==> src/rtl/serial_ripple_subtractor.sv <==
// Bit-serial two's-complement subtractor: one full-subtractor cell and a registered
// borrow produce A - B LSB first over WIDTH cycles behind a START/BUSY/DONE/ACK handshake.
module serial_ripple_subtractor #(
   parameter int WIDTH = 6
) (
   input  logic             clk,
   input  logic             rst,
   input  logic             start,
   input  logic [WIDTH-1:0] a,
   input  logic [WIDTH-1:0] b,
   input  logic             ack,
   output logic             busy,
   output logic             done,
   output logic [WIDTH-1:0] diff,
   output logic             bout,
   output logic             ovf
);

   localparam int CW = $clog2(WIDTH) + 1;

   typedef enum logic [1:0] {S_IDLE, S_RUN, S_DONE} state_t;

   state_t           state, state_nxt;
   logic [WIDTH-1:0] a_sh, b_sh, diff_q;
   logic [CW-1:0]    cnt;
   logic             br, bout_q, ovf_q;
   logic             ai, bi, d, br_nxt, last;

   // Full-subtractor cell on the current LSBs of the operand shift registers
   always_comb begin
      ai     = a_sh[0];
      bi     = b_sh[0];
      d      = ai ^ bi ^ br;
      br_nxt = (~ai & bi) | (~ai & br) | (bi & br);
      last   = (cnt == CW'(WIDTH - 1));
   end

   always_ff @(posedge clk or posedge rst) begin
      if (rst) state <= S_IDLE;
      else     state <= state_nxt;
   end

   always_comb begin
      state_nxt = state;
      case (state)
         S_IDLE:  if (start) state_nxt = S_RUN;
         S_RUN:   if (last)  state_nxt = S_DONE;
         S_DONE:  if (ack)   state_nxt = S_IDLE;
         default:            state_nxt = S_IDLE;
      endcase
   end

   always_ff @(posedge clk or posedge rst) begin
      if (rst) begin
         a_sh   <= '0;
         b_sh   <= '0;
         diff_q <= '0;
         cnt    <= '0;
         br     <= 1'b0;
         bout_q <= 1'b0;
         ovf_q  <= 1'b0;
      end else begin
         case (state)
            S_IDLE: begin
               if (start) begin
                  a_sh   <= a;
                  b_sh   <= b;
                  br     <= 1'b0;
                  cnt    <= '0;
                  bout_q <= 1'b0;
                  ovf_q  <= 1'b0;
               end
            end
            S_RUN: begin
               diff_q <= {d, diff_q[WIDTH-1:1]};
               a_sh   <= a_sh >> 1;
               b_sh   <= b_sh >> 1;
               br     <= br_nxt;
               cnt    <= cnt + CW'(1);
               // On the MSB step ai/bi are the captured sign bits and d is the result sign
               if (last) begin
                  bout_q <= br_nxt;
                  ovf_q  <= (ai != bi) & (d != ai);
               end
            end
            default: ;
         endcase
      end
   end

   assign busy = (state != S_IDLE);
   assign done = (state == S_DONE);
   assign diff = diff_q;
   assign bout = bout_q;
   assign ovf  = ovf_q;

endmodule

==> config.mk <==
export PLATFORM = asap7
export DESIGN_NAME = serial_ripple_subtractor
export DESIGN_NICKNAME = d
export VERILOG_FILES = /design/src/rtl/serial_ripple_subtractor.sv
export SDC_FILE = /design/constraint.sdc
export NUM_CORES = 1
export LEC_CHECK = 0
export ABC_CLOCK_PERIOD_IN_PS = 270
export CELL_PAD_IN_SITES_DETAIL_PLACEMENT = 1
export CELL_PAD_IN_SITES_GLOBAL_PLACEMENT = 1
export CORE_MARGIN = 1
export CORE_UTILIZATION = 40
export CORNER = TC
export CTS_BUF_LIST = BUFx8_ASAP7_75t_R BUFx16f_ASAP7_75t_R
export CTS_CLUSTER_SIZE = 30
export DETAILED_ROUTE_END_ITERATION = 6
export DONT_BUFFER_PORTS = 1
export PLACE_DENSITY = 0.68
export SLEW_MARGIN = 0
export SYNTH_ARGS = -nofsm -noshare
export SYNTH_HDL_FRONTEND = slang
export SYNTH_SLANG_ARGS = --single-unit
==> constraint.sdc <==
# times in ps, capacitances in fF
create_clock -name clk -period 270 [get_ports clk]
set_clock_uncertainty 10 [all_clocks]
set_input_delay 40.5 -clock clk [delete_from_list [all_inputs] [get_ports clk]]
set_output_delay 40.5 -clock clk [all_outputs]
set_load 1 [all_outputs]
# Word-level counts from Yosys, hierarchy flattened
# Cells that the tools add are included.
# W data, S select, Z words.
totals:
  ff_bits: 27
  elab_cells: 48
classes:
  add_sub_neg: 1
  eq_ne: 8
  mux: 16
  bitwise: 9
  n_reduce_logical: 6
op_table:
  columns: ["op", "n"]
  rows:
  - ["$pmux W6 S2", 2]
  - ["$mux W6", 2]
  - ["$pmux W4 S2", 1]
  - ["$mux W2", 3]
  - ["$ne A2 B2 Y1 const B", 3]
  - ["$pmux W1 S2", 3]
  - ["$pmux W2 S3", 1]
  - ["$reduce_and A3 Y1", 2]
  - ["$add A4 B1 Y4 const B", 1]
  - ["$and A1 B1 Y1", 4]
  - ["$eq A4 B3 Y1 const B", 1]
  - ["$mux W4", 1]
  - ["$reduce_bool A2 Y1", 2]
  - ["$mux W1", 3]
  - ["$eq A2 B1 Y1 const B", 1]
  - ["$eq A2 B2 Y1 const B", 1]
  - ["$logic_not A2 Y1", 1]
  - ["$ne A1 B1 Y1", 2]
  - ["$or A1 B1 Y1", 2]
  - ["$reduce_and A2 Y1", 1]
  - ["$xor A1 B1 Y1", 2]
  - ["$not A1 Y1", 1]

# Longest topological paths before layout
# Gate-level depths: netlist of run 1.
logic_depth:
  depth_word: 6
  ltp_mapped: 6

# Worst setup path before layout of run 1
# Ideal clock, no wire load.
synth_timing:
  kind: "register to register"
  from: "register state[0]"
  to: "register b_sh[0]"
  setup_time_ps: 26.3
  t_arrival_ps: 192.5
  t_required_ps: 233.7
  slack_ps: 41.1
  stages_incl_launch_ff: 6
  synth_period_minus_slack_ps: 228.9
  cell_sequence: "DFFASRHQNx1 -> BUFx6f -> BUFx4f -> OR3x1 -> OA211x2 -> AOI21x1"
synth_via:
  elab_chain_cells: 3
  word_cells_on_any_way: 6
synth_lines:
  columns: ["item", "line_no", "source"]
  rows:
  - ["start, declared", "23", "state_t state, state_nxt;"]
  - ["start signal, assigned", "40", "else state <= state_nxt;"]
  - ["$eq A2 B1 Y1 or $logic_not A2 Y1 (tied branches)", "63", "case (state)"]
  - ["$reduce_bool A2 Y1 (no source line) or $ne A2 B2 Y1 (tied branches)", null, null]
  - ["$reduce_and A2 Y1 (no source line)", null, null]
  - ["end signal, assigned", "77", "b_sh <= b_sh >> 1;"]
  - ["end, declared", "24", "logic [WIDTH-1:0] a_sh, b_sh, diff_q;"]
# Parallel ways exist; a longest one is shown, timed or not.
# A chain may end at the register's enable or synchronous reset.

# Final worst setup path of run 1
layout_timing:
  from: "register state[1]"
  to: "register b_sh[0]"
# Same word-level chain as after synthesis.

==> run_results.csv, run 1 <==
group,metric,value,unit
synthesis,mappedNetlistArea,21.1,sq um
timing,worst_slew_pin_slew,82.6,ps
grt,grtUsageTotal,5.94,%
timing,setup_tns,0,ps
power_and_ir_drop,p_int,0.000400,W
floorplanning,io_pins,26,
power_and_ir_drop,total_power,0.000642,W
route,drt_wl_total,410,um
route,drc,0,
synthesis,seq_area_frac_synth,48.4,%
finish,n_antenna_cell,0,
placement,port_buffers,0,
power_and_ir_drop,power_frac_seq,37.0,%
worst_setup_path,r2r_slack,32,ps
route,wl_m4,41,um
synthesis,yosys.cell_count.top_type,"INVx1",
timing,finalSetupViolCount,0,
finish,nNetsFinal,196,
worst_setup_path,r2r_start,"state[1]$_DFFE_PP0P_",
finish,syn_to_final_growth,13.9,%
synthesis,synth_commonest_cells,"INVx1, DFFASRHQNx1, OR3x1",
timing,period_share,88.0,%
finish,design_area,24.1,sq um
synthesis,synth_flop_cell,"DFFASRHQNx1",
worst_setup_path,crit_fanout,22,
worst_setup_path,cpPeakStageDelay,56,ps
flow_run,max_cap_violations,0,
worst_setup_path,cp.required,288,ps
timing,grt_setup_unrepaired,"no",
clock_network,clk_pin_slew_worst_paths,18,ps
power_and_ir_drop,p_leak,14.6,nW
power_and_ir_drop,vdd_ir_drop_max,4.53,mV
status,status,"finished clean",
grt,grt_pass1_vias,1400,
worst_setup_path,crit_type,"reg2reg",
clock_network,tritoncts,"done",
route,routed.top_layer,"M5",
route,wl_per_cell,1.77,um
timing,max_slew_margin,74.2,%
placement,gp_congestion,0.517,
finish,fillerInstances,331,
placement,place_hpwl,303,um
worst_setup_path,crit_path_start_kind,"register",
worst_setup_path,cp_slowest_cell,"DFFASRHQNx1",
grt,grt_overflow,0,
grt,grt_pass1_wl,650,um
worst_setup_path,crit_path_end_kind,"register",
floorplanning,start_util,41.6,%
route,via_per_inst,5.94,
timing,drv_slew,0,
synthesis,yosysWarnings,1,
clock_network,clock_sinks,27,
worst_setup_path,path_cells,"BUFx3 > AND2x2 > OA211x2 > AOI21x1",
route,vias,1371,
clock_network,cts-root-buf,"BUFx8",
worst_setup_path,cp-startpoint,"state[1]$_DFFE_PP0P_",
power_and_ir_drop,p_switching,0.000242,W
power_and_ir_drop,combPwrFrac,51.3,%
floorplanning,core,50.8,sq um
placement,placedInstanceArea,23.2,sq um
clock_network,numCtsBuffers,3,
route,drt_iter0_markers,78,
clock_network,cts_resized,0,
finish,drive_above_1_share,24.0,%
power_and_ir_drop,clkPwrFrac,11.8,%
power_and_ir_drop,p_per_area,26700,nW/um^2
synthesis,ys_top_cells_by_area,"DFFASRHQNx1, OR3x1, OA211x2, INVx1, AOI21x1",
route,drtPass1Iterations,2,
timing,whs,4.58,ps
worst_setup_path,arrival,256,ps
clock_network,cts.path.max_buffers,2,
worst_hold_path,hold_class,"in2reg",
floorplanning,die_h,9.27,um
timing,finalCriticalPeriod,238,ps
route,dr_wl_m3,211,um
grt,grt_max_degree,28,
synthesis,synth.top_cell.area_share,48.4,%
clock_network,postCtsSetupRepairBufs,0,
timing,max_freq,4210,MHz
floorplanning,dieArea,85.9,sq um
floorplanning,die_x,9.27,um
synthesis,syn_inst,147,
synthesis,yosysUniqueCellTypes,27,
floorplanning,row_count,26,
worst_hold_path,worstHoldStart,"a[2]",
route,wl_m2,146,um
power_and_ir_drop,p_sw_share,37.7,%
clock_network,cts.htree.levels,1,
clock_network,insertion_delay,46,ps
synthesis,async_flop_share,100,%
synthesis,syn_area_per_cell,0.144,sq um
timing,hold_viol,0,
route,ant_nets,0,
synthesis,ys_ff_latch,27,
synthesis,synth_top_area_cell,"DFFASRHQNx1",
-- logic make-up after synthesis --
logic type      share of synthesized area (%)
compound gates                           22.9
xor+xnor                                 2.28
fa+ha+maj                               0.621
buf+inv                                  12.6
flops                                    48.4
other cells                             0.207
simple gates                             13.0
-- flip-flops by register name, indices dropped and copies added, names as in the netlist --
register / flops
ovf: 1
state: 2
diff: 6
a_sh: 6
b_sh: 6
bout: 1
cnt: 4
br: 1
-- path summary, 6_finish.rpt --
path	endpoint	cells after the start
setup reg to reg	b_sh[0]$_DFFE_PP0P_	4
setup / recovery	b_sh[0]$_DFFE_PP0P_	4
hold / removal	a_sh[2]$_DFFE_PP0P_	3
hold reg to reg	b_sh[3]$_DFFE_PP0P_	1
min in group asynchronous	ovf$_DFFE_PP0P_	3
max in group asynchronous	a_sh[0]$_DFFE_PP0P_	3
-- stage by stage --
step,util [%],instances,setup WS [ps]
detailed placement,45.7,223,30.1
floorplan,-,173,41.1
global route,47.4,231,24.1
CTS,47.4,231,32.2
global placement,45.7,223,30.1
finish,47.4,231,32.4
-- worst max-delay path: cells and delay by family, from the launching register on --
kind | cells | cell delay (ps)
buffers and inverters | 1 | 34
AO/OA/AOI/OAI | 2 | 62
AND/OR/NAND/NOR | 1 | 52
flip-flops | 1 | 56
-- final cells by class --
class	count	area, sq um	share of cell area, %
Tap cell	52	1.52	6.30
Sequential cell	27	10.2	42.5
Timing Repair Buffer	11	0.904	3.76
Multi-Input combinational cell	79	8.19	34.0
Clock buffer	3	0.525	2.18
Inverter	31	1.47	6.12
Tie cell	27	1.18	4.91
Clock inverter	1	0.0437	0.182
-- power groups by stage --
stage                     combinational, W  sequential, W  clock (W)
after floorplan                   0.000316       0.000236          0
after global placement            0.000323       0.000239          0
after detailed placement          0.000330       0.000241          0
after CTS                         0.000332       0.000238  0.0000770
after global routing              0.000347       0.000241  0.0000795
final                             0.000329       0.000237  0.0000755
-- cell usage in the layout, fill, tap and decap left out, types with 2 or more instances in the layout --
cell type,synthesis,layout
AOI21x1,10,10
NAND2x1,3,3
AND3x1,4,4
OA21x2,9,9
TIEHIx1,1,27
OA211x2,11,11
NOR2x1,4,4
XNOR2x2,3,3
OR3x1,15,15
INVx1,29,30
BUFx8,0,3
AO22x1,3,3
BUFx2,2,4
AO21x1,8,8
DFFASRHQNx1,27,27
AND2x2,2,2
BUFx3,3,7
OAI21x1,2,2
-- timing repair --
item | CTS | global route
setup endpoints to repair | 0 | 0
hold buffers | 4 | 0
endpoints found under the hold margin | 22 | 0
-- layer usage --
layer	track usage, %	vias up
M1	-	519
M2	11.6	765
M3	12.8	73
M4	2.64	14
M5	1.73	0
M6	0	0
M7	0	-
Power figures use the tool's default switching activity.
==> inputs of run 2 (changes only) <==
ABC_CLOCK_PERIOD_IN_PS = 300   (was 270)
GPL_TIMING_DRIVEN = 0   (was unset)
clock period = 300 ps   (was 270 ps; I/O delays follow)
==> run 2 against run 1 <==
Against the previous run:
- clock-buffer cell count unchanged
- via count decreased by 2.6%
- register-to-register slack improved by 30 ps
- combinational power decreased by 5%
- highest routed layer unchanged
- critical path depth unchanged
- sequential share of layout area decreased by 0.88 points
- worst setup slack improved by 13 ps
- hold slack improved by 3.1 ps
- clock power decreased by 11%
==> run_results.csv, run 2 (same netlist as run 1, synthesis figures left out) <==
group,metric,value,unit
clock_network,cts.path.max_buffers,2,
worst_setup_path,crit_type,"reg2out",
timing,max_slew_margin,27.8,%
worst_setup_path,cp-startpoint,"state[1]$_DFFE_PP0P_",
placement,gp_congestion,0.509,
worst_hold_path,hold_class,"in2reg",
clock_network,cts-root-buf,"BUFx8",
worst_setup_path,crit_fanout,10,
clock_network,insertion_delay,46,ps
route,drtPass1Iterations,4,
worst_setup_path,cp.required,245,ps
route,drc,0,
timing,hold_viol,0,
grt,grt_pass1_vias,1393,
route,drt_wl_total,388,um
floorplanning,row_count,26,
power_and_ir_drop,vdd_ir_drop_max,4.09,mV
timing,drv_slew,0,
timing,max_freq,3930,MHz
worst_setup_path,arrival,199,ps
floorplanning,io_pins,26,
finish,final_cell_mix,"INVx1, DFFASRHQNx1, TIEHIx1",
route,ant_nets,0,
worst_setup_path,endpoint,"done",
grt,grtUsageTotal,5.89,%
route,wl_m4,28,um
timing,finalCriticalPeriod,254,ps
clock_network,cts.htree.levels,1,
clock_network,postCtsSetupRepairBufs,0,
finish,final_common_cell,"INVx1",
flow_run,max_cap_violations,0,
placement,place_hpwl,290,um
route,routed.top_layer,"M5",
power_and_ir_drop,p_leak,16.0,nW
grt,grt_max_degree,28,
worst_setup_path,critPathMostFrequentCell,"BUFx12f",
route,dr_wl_m3,190,um
worst_setup_path,worstRegToRegCells,5,
floorplanning,die_x,9.27,um
route,wl_m2,155,um
worst_setup_path,worstReg2RegEnd,"b_sh[2]$_DFFE_PP0P_",
route,wl_per_cell,1.67,um
finish,syn_to_final_growth,16.3,%
clock_network,tritoncts,"done",
timing,worst_slew_pin_slew,231,ps
status,status,"finished clean",
floorplanning,dieArea,85.9,sq um
worst_setup_path,path_cells,"BUFx12f > INVx8 > BUFx12f > AND2x2",
finish,n_antenna_cell,0,
finish,postLayoutCoreUtil,48.4,%
floorplanning,core,50.8,sq um
route,vias,1336,
clock_network,numCtsBuffers,3,
finish,design_area,24.6,sq um
power_and_ir_drop,p_per_area,24100,nW/um^2
timing,finalSetupViolCount,0,
worst_setup_path,crit_path_end_kind,"primary output",
placement,placedInstanceArea,23.8,sq um
placement,port_buffers,0,
grt,grt_overflow,0,
floorplanning,start_util,41.6,%
route,via_per_inst,5.76,
floorplanning,die_h,9.27,um
route,drt_iter0_markers,75,
finish,seq_area,10.2,sq um
worst_setup_path,crit_path_start_kind,"register",
finish,nNetsFinal,197,
finish,multi_input_area,8.19,sq um
worst_setup_path,cp_slowest_cell,"DFFASRHQNx1",
timing,grt_setup_unrepaired,"no",
finish,drive_above_1_share,24.4,%
timing,period_share,84.7,%
clock_network,clock_sinks,27,
timing,setup_tns,0,ps
worst_setup_path,cpPeakStageDelay,69,ps
worst_setup_path,r2r_start,"state[0]$_DFFE_PP0P_",
clock_network,clk_pin_slew_worst_paths,18,ps
worst_setup_path,r2r_slack,62,ps
finish,fillerInstances,345,
grt,grt_pass1_wl,652,um
-- run 2: cell types whose count changed in the layout (fill, tap and decap cells not counted), sizes merged --
| cell | delta |
|---|---|
| BUF | +1 |
-- run 2: metrics by stage --
step / hold WS, ps / total power, W / std cells / setup WS [ps]
final: 7.72 / 0.000593 / 232 / 45.8
after global routing: 7.88 / 0.000619 / 232 / 39.7
after CTS: 7.50 / 0.000599 / 232 / 45.0
after detailed placement: 44.3 / 0.000531 / 225 / 60.2
after global placement: 44.2 / 0.000524 / 225 / 61.3
after floorplan: 43.8 / 0.000497 / 173 / 71.1
-- run 2: metal layers --
metal  global-route usage [%]  up-vias
M2                       13.2      737
M1                          -      521
M4                       2.03       14
M3                       11.5       64
M6                          0        0
M5                       2.02        0
M7                          0        -
-- run 2: timing repair --
action,CTS,global route
hold endpoints to repair,3,0
resized for setup,0,0
hold buffers,3,0
-- run 2: how the worst min path moves through the flow --
stage | startpoint | end | cells past startpoint
3_3_place_gp | b[5] | b_sh[5]$_DFFE_PP0P_ | 1
5_1_grt | a[5] | a_sh[5]$_DFFE_PP0P_ | 2
2_1_floorplan | a[5] | a_sh[5]$_DFFE_PP0P_ | 1
4_1_cts | start | a_sh[5]$_DFFE_PP0P_ | 2
3_5_place_dp | a[5] | a_sh[5]$_DFFE_PP0P_ | 1
6_report | start | a_sh[5]$_DFFE_PP0P_ | 2
-- run 2: power by group --
group | total, W | switching, W | internal (W)
Combinational | 0.000312 | 0.000148 | 0.000164
Sequential | 0.000214 | 0.0000380 | 0.000176
Clock | 0.0000674 | 0.0000325 | 0.0000349
Total | 0.000593 | 0.000219 | 0.000374
-- run 2: worst max-delay path: cells and delay by family (launching register included) --
kind | cells | cell delay, ps
DFF | 1 | 69
buffers and inverters | 3 | 58
and+or+nand+nor | 1 | 22
-- run 2: area by class of cell --
class / instances / area share [%]
Clock inverter: 1 / 0.178
Sequential cell: 27 / 41.6
Multi-Input combinational cell: 79 / 33.3
Timing Repair Buffer: 3 / 0.890
Clock buffer: 3 / 2.14
Tie cell: 27 / 4.80
Inverter: 31 / 5.99
Tap cell: 52 / 6.17
Buffer: 9 / 4.86
